**src/rtl/mul_sequencer_if.sv**
```systemverilog
// Bus bundle for the multiply sequencer: issue request, multiplier core link and writeback result.
// The slave modport is the sequencer's view; the master modport is the surrounding pipeline and core.
interface mul_sequencer_if;
  localparam int unsigned DW = 32;
  localparam int unsigned PW = 64;

  // Issue stage request
  logic          in_valid;
  logic          in_ready;
  logic          in_signed;
  logic [DW-1:0] in_a;
  logic [DW-1:0] in_b;

  // Iterative multiplier core
  logic          core_reset;
  logic [DW-1:0] core_a;
  logic [DW-1:0] core_b;
  logic [PW-1:0] core_product;
  logic          core_ready;

  // Writeback result
  logic          out_valid;
  logic          out_ready;
  logic [DW-1:0] out_hi;
  logic [DW-1:0] out_lo;
  logic          out_err;

  modport slave (
    input  in_valid, in_signed, in_a, in_b,
    input  core_product, core_ready,
    input  out_ready,
    output in_ready,
    output core_reset, core_a, core_b,
    output out_valid, out_hi, out_lo, out_err
  );

  modport master (
    output in_valid, in_signed, in_a, in_b,
    output core_product, core_ready,
    output out_ready,
    input  in_ready,
    input  core_reset, core_a, core_b,
    input  out_valid, out_hi, out_lo, out_err
  );
endinterface

```
**src/rtl/mul_sequencer.sv**
```systemverilog
// Issue/writeback controller for the iterative 32x32 multiplier core: feeds operand
// magnitudes to the core, sign-corrects its product and hands {hi,lo} to writeback.
module mul_sequencer #(
  parameter int unsigned TIMEOUT     = 64,
  parameter bit          ZERO_BYPASS = 1'b1
) (
  input  logic            clk,
  input  logic            reset,
  mul_sequencer_if.slave  bus
);

  localparam int unsigned DW = 32;
  localparam int unsigned PW = 64;
  localparam int unsigned CW = $clog2(TIMEOUT + 1);

  typedef enum logic [2:0] {
    S_IDLE,
    S_CLEAR,
    S_RUN,
    S_FIX,
    S_DONE
  } state_e;

  state_e        state_q, state_d;
  logic [CW-1:0] cnt_q, cnt_d;
  logic          neg_q, neg_d;
  logic [PW-1:0] prod_q, prod_d;
  logic [DW-1:0] core_a_q, core_a_d;
  logic [DW-1:0] core_b_q, core_b_d;
  logic [DW-1:0] hi_q, hi_d;
  logic [DW-1:0] lo_q, lo_d;
  logic          err_q, err_d;
  logic          in_ready_q;
  logic          out_valid_q;
  logic          core_reset_q;

  logic          accept_c;
  logic          zero_op_c;
  logic [PW-1:0] fixed_c;

  // Two's-complement magnitude; 0x80000000 maps to itself, which the unsigned core accepts.
  function automatic logic [DW-1:0] mag(input logic [DW-1:0] v, input logic s);
    mag = (s && v[DW-1]) ? DW'(~v + 1'b1) : v;
  endfunction

  assign accept_c  = in_ready_q & bus.in_valid;
  assign zero_op_c = (bus.in_a == '0) || (bus.in_b == '0);
  assign fixed_c   = neg_q ? PW'(~prod_q + 64'd1) : prod_q;

  // Next-state and datapath decode
  always_comb begin
    state_d  = state_q;
    cnt_d    = cnt_q;
    neg_d    = neg_q;
    prod_d   = prod_q;
    core_a_d = core_a_q;
    core_b_d = core_b_q;
    hi_d     = hi_q;
    lo_d     = lo_q;
    err_d    = err_q;

    case (state_q)
      S_IDLE: begin
        if (accept_c) begin
          neg_d    = bus.in_signed & (bus.in_a[DW-1] ^ bus.in_b[DW-1]);
          core_a_d = mag(bus.in_a, bus.in_signed);
          core_b_d = mag(bus.in_b, bus.in_signed);
          cnt_d    = '0;
          if (ZERO_BYPASS && zero_op_c) begin
            hi_d    = '0;
            lo_d    = '0;
            err_d   = 1'b0;
            state_d = S_DONE;
          end else begin
            state_d = S_CLEAR;
          end
        end
      end

      S_CLEAR: begin
        cnt_d   = '0;
        state_d = S_RUN;
      end

      S_RUN: begin
        cnt_d = CW'(cnt_q + 1'b1);
        if (bus.core_ready) begin
          prod_d  = bus.core_product;
          state_d = S_FIX;
        end else if (cnt_d == CW'(TIMEOUT)) begin
          // Core never answered: abort with a zero result flagged as error.
          prod_d  = '0;
          hi_d    = '0;
          lo_d    = '0;
          err_d   = 1'b1;
          state_d = S_DONE;
        end
      end

      S_FIX: begin
        hi_d    = fixed_c[PW-1:DW];
        lo_d    = fixed_c[DW-1:0];
        err_d   = 1'b0;
        state_d = S_DONE;
      end

      S_DONE: begin
        if (out_valid_q && bus.out_ready) begin
          hi_d    = '0;
          lo_d    = '0;
          err_d   = 1'b0;
          state_d = S_IDLE;
        end
      end

      default: begin
        state_d = S_IDLE;
      end
    endcase
  end

  // State and registered outputs; handshake flags follow the next state so they are Moore.
  always_ff @(posedge clk) begin
    if (!reset) begin
      state_q      <= S_IDLE;
      cnt_q        <= '0;
      neg_q        <= 1'b0;
      prod_q       <= '0;
      core_a_q     <= '0;
      core_b_q     <= '0;
      hi_q         <= '0;
      lo_q         <= '0;
      err_q        <= 1'b0;
      in_ready_q   <= 1'b1;
      out_valid_q  <= 1'b0;
      core_reset_q <= 1'b1;
    end else begin
      state_q      <= state_d;
      cnt_q        <= cnt_d;
      neg_q        <= neg_d;
      prod_q       <= prod_d;
      core_a_q     <= core_a_d;
      core_b_q     <= core_b_d;
      hi_q         <= hi_d;
      lo_q         <= lo_d;
      err_q        <= err_d;
      in_ready_q   <= (state_d == S_IDLE);
      out_valid_q  <= (state_d == S_DONE);
      core_reset_q <= (state_d != S_RUN);
    end
  end

  assign bus.in_ready   = in_ready_q;
  assign bus.core_reset = core_reset_q;
  assign bus.core_a     = core_a_q;
  assign bus.core_b     = core_b_q;
  assign bus.out_valid  = out_valid_q;
  assign bus.out_hi     = hi_q;
  assign bus.out_lo     = lo_q;
  assign bus.out_err    = err_q;

endmodule

```
**src/flat_wrapper.sv**
```systemverilog
// flat-port wrapper written by rule: the top's interface ports become plain ports
module mul_sequencer_flat 
#(
  parameter int unsigned TIMEOUT     = 64,
  parameter bit          ZERO_BYPASS = 1'b1
)
  (clk, reset, bus_in_valid, bus_in_signed, bus_in_a, bus_in_b, bus_core_product, bus_core_ready, bus_out_ready, bus_in_ready, bus_core_reset, bus_core_a, bus_core_b, bus_out_valid, bus_out_hi, bus_out_lo, bus_out_err);
  mul_sequencer_if bus_i ();
  input  logic clk;
  input  logic reset;
  input wire logic [$bits(bus_i.in_valid)-1:0] bus_in_valid;
  input wire logic [$bits(bus_i.in_signed)-1:0] bus_in_signed;
  input wire logic [$bits(bus_i.in_a)-1:0] bus_in_a;
  input wire logic [$bits(bus_i.in_b)-1:0] bus_in_b;
  input wire logic [$bits(bus_i.core_product)-1:0] bus_core_product;
  input wire logic [$bits(bus_i.core_ready)-1:0] bus_core_ready;
  input wire logic [$bits(bus_i.out_ready)-1:0] bus_out_ready;
  output wire logic [$bits(bus_i.in_ready)-1:0] bus_in_ready;
  output wire logic [$bits(bus_i.core_reset)-1:0] bus_core_reset;
  output wire logic [$bits(bus_i.core_a)-1:0] bus_core_a;
  output wire logic [$bits(bus_i.core_b)-1:0] bus_core_b;
  output wire logic [$bits(bus_i.out_valid)-1:0] bus_out_valid;
  output wire logic [$bits(bus_i.out_hi)-1:0] bus_out_hi;
  output wire logic [$bits(bus_i.out_lo)-1:0] bus_out_lo;
  output wire logic [$bits(bus_i.out_err)-1:0] bus_out_err;
  assign bus_i.in_valid = bus_in_valid;
  assign bus_i.in_signed = bus_in_signed;
  assign bus_i.in_a = bus_in_a;
  assign bus_i.in_b = bus_in_b;
  assign bus_i.core_product = bus_core_product;
  assign bus_i.core_ready = bus_core_ready;
  assign bus_i.out_ready = bus_out_ready;
  assign bus_in_ready = bus_i.in_ready;
  assign bus_core_reset = bus_i.core_reset;
  assign bus_core_a = bus_i.core_a;
  assign bus_core_b = bus_i.core_b;
  assign bus_out_valid = bus_i.out_valid;
  assign bus_out_hi = bus_i.out_hi;
  assign bus_out_lo = bus_i.out_lo;
  assign bus_out_err = bus_i.out_err;
  mul_sequencer #(.TIMEOUT(TIMEOUT), .ZERO_BYPASS(ZERO_BYPASS)) u_core (.clk(clk), .reset(reset), .bus(bus_i));
endmodule
```
**config.mk**
```make
export PLATFORM = asap7
export DESIGN_NAME = mul_sequencer_flat
export DESIGN_NICKNAME = d
export VERILOG_FILES = /design/src/rtl/mul_sequencer_if.sv /design/src/rtl/mul_sequencer.sv /design/src/flat_wrapper.sv
export SDC_FILE = /design/constraint.sdc
export NUM_CORES = 1
export LEC_CHECK = 0
export BUFFER_PORTS_ARGS = -buffer_cell BUFx3_ASAP7_75t_R
export CAP_MARGIN = 25
export CORE_ASPECT_RATIO = 0.5
export CORE_MARGIN = 1
export CORE_UTILIZATION = 50
export CORNER = BC
export CTS_BUF_LIST = BUFx2_ASAP7_75t_R BUFx4_ASAP7_75t_R BUFx8_ASAP7_75t_R
export CTS_CLUSTER_DIAMETER = 20
export DETAILED_ROUTE_END_ITERATION = 16
export PLACE_DENSITY = 0.78
export SETUP_SLACK_MARGIN = 50.0
export SYNTH_ARGS = -nofsm -noshare
export SYNTH_HDL_FRONTEND = slang
export SYNTH_SLANG_ARGS = --single-unit
export TNS_END_PERCENT = 100
```
**constraint.sdc**
```tcl
# times in ps, capacitances in fF
create_clock -name clk -period 465 [get_ports clk]
set_clock_uncertainty 5 [all_clocks]
set_input_delay 46.5 -clock clk [delete_from_list [all_inputs] [get_ports clk]]
set_output_delay 46.5 -clock clk [all_outputs]
set_load 5 [all_outputs]
```
==> results by group, run 1 <==
Layout
  – Most common cell after layout, fill and taps aside: BUFx3_ASAP7_75t_R
  – Leading cell types in the layout, fill and taps excluded: BUFx3_ASAP7_75t_R, DFFHQNx1_ASAP7_75t_R, INVx1_ASAP7_75t_R
  – Ant diodes: 0
  – Area grow syn2layout: 15.1%
  – Net total in the final layout: 1,733
  – Area of all placed cells without fillers: 197 um^2
  – Fraction of final layout cells sized beyond drive strength 1: 42.5%

Run status
  – Failing checks: slew limit
  – Run status: finished, violations left

Min path
  – Hold path startpoint: bus_core_product[51]
  – Type of the tightest min-delay check: input port to flop

Detailed routing
  – Via density: 8.05
  – Number of optimization iterations in the first detailed-route pass: 5
  – Final routed wire length divided by cell count: 2.44 um
  – Count of antenna-violating nets left after detailed routing: 0
  – Post-route DRC violation count: 0
  – Via count: 13,944
  – Detailed Route WL: 4230 um
  – Number of violations reported at the end of detailed-routing iteration 0: 483

Logic synthesis
  – Count of distinct cell types in the synthesized netlist: 30
  – Count of mapped cells out of synthesis: 1,403
  – Number of nets in the synthesized netlist: 1,537
  – Syn_area_per_cell: 0.122 um^2
  – Async set or reset register ratio after synthesis: 0%
  – Total of flip-flops plus latches after synthesis: 206
  – Top flip-flop cell by instance count after synthesis: DFFHQNx1_ASAP7_75t_R
  – Sequential element share of the synthesized area: 35.2%
  – Count of yosys warnings during synthesis: 1
  – Synthesized cell area: 171 um^2

Placement
  – Sum of net half-perimeters after detailed placement: 3040 um
  – Placed standard-cell area: 191 um^2
  – IO Port Bufs: 265
  – RePlAce Congestion: 0.584

Setup path
  – Cell family with the largest share of critical-path delay: compound AO/OA/AOI/OAI gates
  – CP cell instances: BUFx2, BUFx3, OR5x1, OR4x1, OR3x1, OA21x2, AO21x2, AO33x2
  – Endpoint of the worst-slack reg-to-reg timing path: u_core.bus.out_lo[29]
  – Arrival time at the worst endpoint: 380 ps
  – Worst Reg2Reg Path Length in Cells: 5
  – Critical Path RT: 517 ps
  – Count of cell instances traversed by the critical path: 8
  – Critical path start-end classification: input port to flop
  – Largest fanout on the critical path: 62
  – Origin of the worst setup path: bus_in_b[0]
  – Nature of the critical path startpoint: input port
  – Internal reg-to-reg setup slack: 143 ps
  – Worst Setup End Kind: flop
  – Buffering stage count on the worst path with inverters included: 2
  – Highest-delay cell along the critical path: AO21x2_ASAP7_75t_R
  – Worst r2r src: u_core.state_q[1]
  – Last element of the critical path: u_core.bus.out_lo[29]
  – Largest stage delay on the critical path: 61 ps

Pwr
  – Cell internal pwr: 1.34 mW
  – PwrDens: 9810 mW/mm^2
  – Combinational cell fraction of total power: 32.5%
  – Share of total power consumed by net switching: 30.3%
  – Clock Power Share: 27.8%
  – Share of total power in sequential cells: 39.7%
  – Worst ir drop on vdd: 2.66 mV
  – Net Switching: 0.585 mW
  – LEAKAGE: 143 nW

Global routing
  – GR Util All Layers: 11.7%
  – First-pass GRT wire length: 6550 um
  – Total congestion overflow: 0
  – Pin count of the biggest net entering global routing: 158
  – Number of global-route vias before repair: 12,961

STA
  – Number of pins with negative max-slew slack in the final report: 47
  – Final TNS setup: 0 ps
  – Tightest slew margin relative to the limit: -14.1%
  – Final period util: 70.4%
  – Transition at the pin with the smallest max-transition slack: 365 ps
  – Highest attainable clock frequency: 3050 MHz
  – Total count of hold-check failures in the final report: 0
  – Final setup violating endpoints: 0
  – RSZ-0062 raised after global routing: no
  – Shortest period the worst path allows: 327 ps

Clocking
  – Maximum root-to-sink buffer count: 3
  – Clock Latency Late Sink: 62 ps
  – Number of clock sinks: 206
  – Clock-pin slew on the worst setup and hold paths: 13 ps
  – Cts repair resizes: 0
  – CTS tree: built
  – H-tree depth: 1
  – Inserted Clock Buffers: 23
  – Root Buffer Master: BUFx8_ASAP7_75t_R
  – Post-CTS repair timing setup buffer count: 0

Floorplan
  – Starting density of the core: 50.5%
  – Ports: 266
  – Core area: 338 um^2
  – Chip width: 28.1 um
  – Die area: 424 um^2
  – # rows: 48
  – Y dimension of the die: 15.1 um

Run
  – Max capacitance violation total: 0
-- routing by layer --
layer,up-vias,share of wire [%],routed length [um],global-route usage [%]
M6,0,0.095,4,0.397
M2,7261,34,1440,24.6
M3,1100,49,2070,24.5
M5,2,6.2,264,3.91
M4,297,11,453,3.34
M1,5284,-,-,-
M7,-,0,0,0
-- worst min path at each step --
stage | endpoint | cells past startpoint
after floorplan | u_core.cnt_q[4] | 2
after global placement | u_core.bus.out_hi[24] | 2
after detailed placement | u_core.bus.out_lo[9] | 2
after CTS | u_core.prod_q[43] | 3
after global routing | u_core.prod_q[29] | 3
final | u_core.prod_q[51] | 3
-- registers in the layout, summed over array words and instances, names as in the netlist --
name / count
u_core.bus.core_a: 32
u_core.bus.core_b: 32
u_core.bus.core_reset: 1
u_core.bus.in_ready: 1
u_core.bus.out_err: 1
u_core.bus.out_hi: 32
u_core.bus.out_lo: 32
u_core.cnt_q: 7
u_core.neg_q: 1
u_core.prod_q: 64
u_core.state_q: 3
-- per-stage QoR --
| stage | hold WS (ps) | power, mW | cells | worst slack (ps) | util (%) |
|---|---|---|---|---|---|
| after global routing | 0.998 | 1.98 | 1732 | 132 | 58.2 |
| after detailed placement | 41.3 | 1.41 | 1693 | 87.2 | 56.5 |
| final | 2.88 | 1.93 | 1732 | 138 | 58.2 |
| after global placement | 41.3 | 1.40 | 1693 | 90.8 | 56.5 |
| after floorplan | 40.8 | 1.28 | 1403 | 181 | - |
| after CTS | 1.64 | 1.93 | 1732 | 153 | 58.2 |
-- Yosys cell counts (9+ instances only) --
| master | number | area, um^2 |
|---|---|---|
| AND2x2_ASAP7_75t_R | 36 | 3.15 |
| AND3x1_ASAP7_75t_R | 192 | 16.8 |
| AND4x1_ASAP7_75t_R | 45 | 4.59 |
| AND5x1_ASAP7_75t_R | 21 | 2.45 |
| AO21x1_ASAP7_75t_R | 56 | 4.90 |
| AO32x1_ASAP7_75t_R | 46 | 5.37 |
| AO33x2_ASAP7_75t_R | 15 | 2.19 |
| AOI21x1_ASAP7_75t_R | 11 | 1.28 |
| BUFx2_ASAP7_75t_R | 97 | 7.07 |
| DFFHQNx1_ASAP7_75t_R | 206 | 60.1 |
| INVx1_ASAP7_75t_R | 203 | 8.88 |
| NAND2x1_ASAP7_75t_R | 31 | 2.71 |
| NOR2x1_ASAP7_75t_R | 9 | 0.787 |
| OA211x2_ASAP7_75t_R | 46 | 5.37 |
| OA21x2_ASAP7_75t_R | 118 | 12.0 |
| OAI21x1_ASAP7_75t_R | 27 | 3.15 |
| OR2x2_ASAP7_75t_R | 48 | 4.20 |
| OR3x1_ASAP7_75t_R | 52 | 4.55 |
| OR4x1_ASAP7_75t_R | 17 | 1.74 |
| XNOR2x2_ASAP7_75t_R | 74 | 11.9 |
| XOR2x2_ASAP7_75t_R | 27 | 4.33 |
-- cell type report --
class / count / area [um^2]
clock buffers: 35 / 5.51
clock inverters: 2 / 0.131
fillers: 1807 / 141
inverters: 203 / 8.88
multi-input cells: 890 / 94.3
flip-flops and latches: 206 / 60.1
well taps: 121 / 3.53
repair buffers: 275 / 24.3
-- kinds of logic (layout without fill, tap and decap cells) --
kind of cell	Yosys count	count (layout)	share of synthesized area (%)
buf+inv	307	515	9.70
simple gates	460	460	24.6
flops	206	206	35.2
compound gates	329	329	21.1
xor+xnor	101	101	9.48
-- power groups by stage --
stage	clock (mW)	combinational, mW	sequential, mW
3_5_place_dp	0	0.622	0.786
2_1_floorplan	0	0.498	0.777
6_report	0.537	0.628	0.765
5_1_grt	0.560	0.649	0.767
3_3_place_gp	0	0.617	0.785
4_1_cts	0.539	0.624	0.766
-- worst register-to-register path: stages (launching register included) --
cell	delay [ps]
DFFHQNx1_ASAP7_75t_R	56
INVx1_ASAP7_75t_R	24
AND3x2_ASAP7_75t_R	56
AO221x1_ASAP7_75t_R	48
AO21x2_ASAP7_75t_R	66
AO33x2_ASAP7_75t_R	58
-- repair_timing --
| item | CTS | global route |
|---|---|---|
| endpoints found under the hold margin | 2 | 0 |
| hold buffers | 2 | 0 |
| endpoints found under the setup margin | 0 | 0 |
(Power assumes the default switching activity.)
==> run 2: changes to the inputs <==
Settings changed: ABC_AREA set to 1, PLACE_DENSITY 0.78 to 0.79.
Clock period 465 ps to 273 ps, I/O delays scaled along.
==> results by group, run 2 <==
Run
  – Max capacitance violation total: 0 (unchanged)

Clocking
  – Number of clock sinks: 206 (unchanged)
  – Inserted Clock Buffers: 24 (+4.3%)
  – CTS tree: built
  – H-tree depth: 1 (unchanged)
  – Clock-pin slew on the worst setup and hold paths: 12 ps (about the same)
  – Maximum root-to-sink buffer count: 3 (unchanged)
  – Clock Latency Late Sink: 64 ps (+2 ps)
  – Root Buffer Master: BUFx8_ASAP7_75t_R

Pwr
  – Tot Pwr: 4.03 mW (+110%)
  – PwrDens: 16,200 mW/mm^2 (+66%)
  – LEAKAGE: 171 nW (+19%)
  – Worst ir drop on vdd: 5.35 mV (+100%)

Setup path
  – Highest-delay cell along the critical path: DFFHQNx1_ASAP7_75t_R
  – Nature of the critical path startpoint: flop
  – Largest fanout on the critical path: 17 (-73%)
  – Cell family with the largest share of critical-path delay: simple AND/OR/NAND/NOR gates
  – Buffering stage count on the worst path with inverters included: 2 (unchanged)
  – Critical path start-end classification: flop to flop
  – Worst Setup End Kind: flop
  – Internal reg-to-reg setup slack: 42 ps (-101 ps)
  – CP cell instances: NOR2x1, NAND3x1, NOR2x1, NAND3x1, OAI21x1, NAND2x1, NOR2x2, INVx5, BUFx12f, NAND2x1, AOI21x1
  – Arrival time at the worst endpoint: 278 ps (-102 ps)
  – Critical Path RT: 319 ps (-198 ps)
  – Largest stage delay on the critical path: 43 ps (-18 ps)

Logic synthesis
  – Fraction of synthesized cell area taken by the top area cell type: 30.7% (-4.4 points)
  – Library cell with the highest instance count after synthesis: INVx1_ASAP7_75t_R
  – Async set or reset register ratio after synthesis: 0% (unchanged)
  – Syn_area_per_cell: 0.117 um^2 (-4.2%)
  – Number of nets in the synthesized netlist: 1,809 (+18%)
  – Top flip-flop cell by instance count after synthesis: DFFHQNx1_ASAP7_75t_R
  – Synthesized cell area: 195 um^2 (+14%)
  – Synth area leader: DFFHQNx1_ASAP7_75t_R
  – Count of distinct cell types in the synthesized netlist: 29 (-3.3%)
  – Main area contributors after synthesis: DFFHQNx1_ASAP7_75t_R, NAND2x1_ASAP7_75t_R, AOI21x1_ASAP7_75t_R
  – Sequential element share of the synthesized area: 30.7% (-4.4 points)
  – Count of yosys warnings during synthesis: 1 (unchanged)
  – List of most frequent post-synthesis cells: INVx1_ASAP7_75t_R, DFFHQNx1_ASAP7_75t_R, NAND2x1_ASAP7_75t_R, NOR2x1_ASAP7_75t_R, AOI21x1_ASAP7_75t_R
  – Count of mapped cells out of synthesis: 1,675 (+19%)
  – Total of flip-flops plus latches after synthesis: 206 (unchanged)

Detailed routing
  – Via density: 6.97 (-13%)
  – Detailed Route WL: 4960 um (+17%)
  – Number of violations reported at the end of detailed-routing iteration 0: 191 (-60%)
  – Final routed wire length divided by cell count: 2.13 um (-13%)
  – Post-route DRC violation count: 0 (unchanged)
  – Routed length on M4: 526 um (+16%)
  – Number of optimization iterations in the first detailed-route pass: 4 (-1)
  – M3 wire length: 2390 um (+16%)
  – M2 wire length: 1780 um (+24%)
  – Via count: 16,242 (+16%)
  – Count of antenna-violating nets left after detailed routing: 0 (unchanged)

STA
  – Final period util: 84.7%
  – Final setup violating endpoints: 0 (unchanged)
  – Tightest slew margin relative to the limit: 61.6% (+76 points)
  – Final TNS setup: 0 ps (unchanged)
  – Number of pins with negative max-slew slack in the final report: 0 (-100%)
  – Shortest period the worst path allows: 231 ps
  – Highest attainable clock frequency: 4320 MHz
  – Transition at the pin with the smallest max-transition slack: 123 ps (-242 ps)
  – Total count of hold-check failures in the final report: 0 (unchanged)
  – RSZ-0062 raised after global routing: yes

Global routing
  – Pin count of the biggest net entering global routing: 75 (-53%)
  – First-pass GRT wire length: 7640 um (+17%)
  – GR Util All Layers: 12.1% (+0.48 points)
  – Total congestion overflow: 0 (unchanged)
  – Number of global-route vias before repair: 15,247 (+18%)

Placement
  – RePlAce Congestion: 0.584 (about the same)
  – IO Port Bufs: 265 (unchanged)
  – Number of placed instances, taps included: 2,010 (+19%)
  – Sum of net half-perimeters after detailed placement: 3550 um (+17%)

Floorplan
  – Ports: 266 (unchanged)
  – Die area: 479 um^2 (+13%)
  – Starting density of the core: 50.8% (+0.30 points)
  – # rows: 51 (+6.3%)
  – Y dimension of the die: 16.0 um (+6.0%)
  – Core area: 384 um^2 (+14%)
  – Chip width: 30.0 um (+6.5%)

Layout
  – Number of flip-flops in the largest register: 64 (unchanged)
  – Top reg by flops: u_core.prod_q
  – Post-Layout Cell Count: 2,331 (+35%)
  – Leading cell types in the layout, fill and taps excluded: BUFx3_ASAP7_75t_R, INVx1_ASAP7_75t_R, BUFx2_ASAP7_75t_R
  – Most common cell after layout, fill and taps aside: BUFx3_ASAP7_75t_R
  – Net total in the final layout: 2,321 (+34%)
  – Fraction of final layout cells sized beyond drive strength 1: 43.8% (+1.2 points)
  – Area grow syn2layout: 27.0%
  – Utilization after layout: 64.6% (+6.4 points)
  – Ant diodes: 0 (unchanged)

Min path
  – Type of the tightest min-delay check: input port to flop

Run status
  – Run status: finished clean
## run 2: final cells by class
type,count,area [um^2]
flip-flops and latches,206,60.2
clock buffers,35,5.72
repair buffers,570,48.5
inverters,265,11.8
fillers,1922,136
clock inverters,7,0.714
multi-input cells,1120,118
well taps,128,3.73
## run 2: stage by stage
step | cell area (um^2) | setup slack, ps | hold slack, ps
floorplan | 196 | 42.4 | 26.6
global placement | 219 | 35.3 | 35.5
detailed placement | 219 | 31.7 | 34.8
CTS | 245 | 45.4 | 0.0336
global route | 248 | 34.5 | 1.36
finish | 248 | 41.7 | 4.16
## run 2: routing by layer
layer | global-route usage (%) | up-vias | share of wire (%)
M7 | 0 | - | 0
M6 | 0 | 0 | 0
M5 | 3.72 | 2 | 5.2
M4 | 3.39 | 273 | 11
M3 | 24.9 | 1017 | 48
M2 | 27.0 | 8576 | 36
M1 | - | 6374 | -
## run 2: path summary, 6_finish.rpt
path / start / cells past startpoint / to
setup / recovery: u_core.cnt_q[0] / 11 / u_core.bus.out_hi[20]
setup reg to reg: u_core.cnt_q[0] / 11 / u_core.bus.out_hi[20]
hold reg to reg: u_core.cnt_q[5] / 1 / u_core.cnt_q[5]
hold / removal: bus_in_b[31] / 4 / u_core.neg_q
## run 2: what timing repair did
item | in CTS | in global routing
pin swaps | 8 | 15
setup buffers | 23 | 11
cloned | 0 | 4
hold endpoints to repair | 132 | 0
setup endpoints to repair | 107 | 137
resized for setup | 14 | 43
hold buffers | 241 | 0
## run 2: kinds of logic after synthesis
| logic type | Yosys count | synth area share [%] |
|---|---|---|
| simple gates | 597 | 28.9 |
| buf+inv | 349 | 9.40 |
| xor+xnor | 58 | 4.76 |
| compound gates | 465 | 26.2 |
| flops | 206 | 30.7 |
## run 2: tightest hold or removal path, stage by stage
cell	delay, ps
BUFx2_ASAP7_75t_R	10
BUFx3_ASAP7_75t_R	15
AO22x1_ASAP7_75t_R	20
AOI21x1_ASAP7_75t_R	8
## run 2: report_power, final
part	internal [mW]	total [mW]	switching, mW	leakage, nW
Clock	0.540	0.977	0.436	5.23
Combinational	0.742	1.70	0.962	131
Sequential	1.29	1.35	0.0554	34.1
Total	2.58	4.03	1.45	171
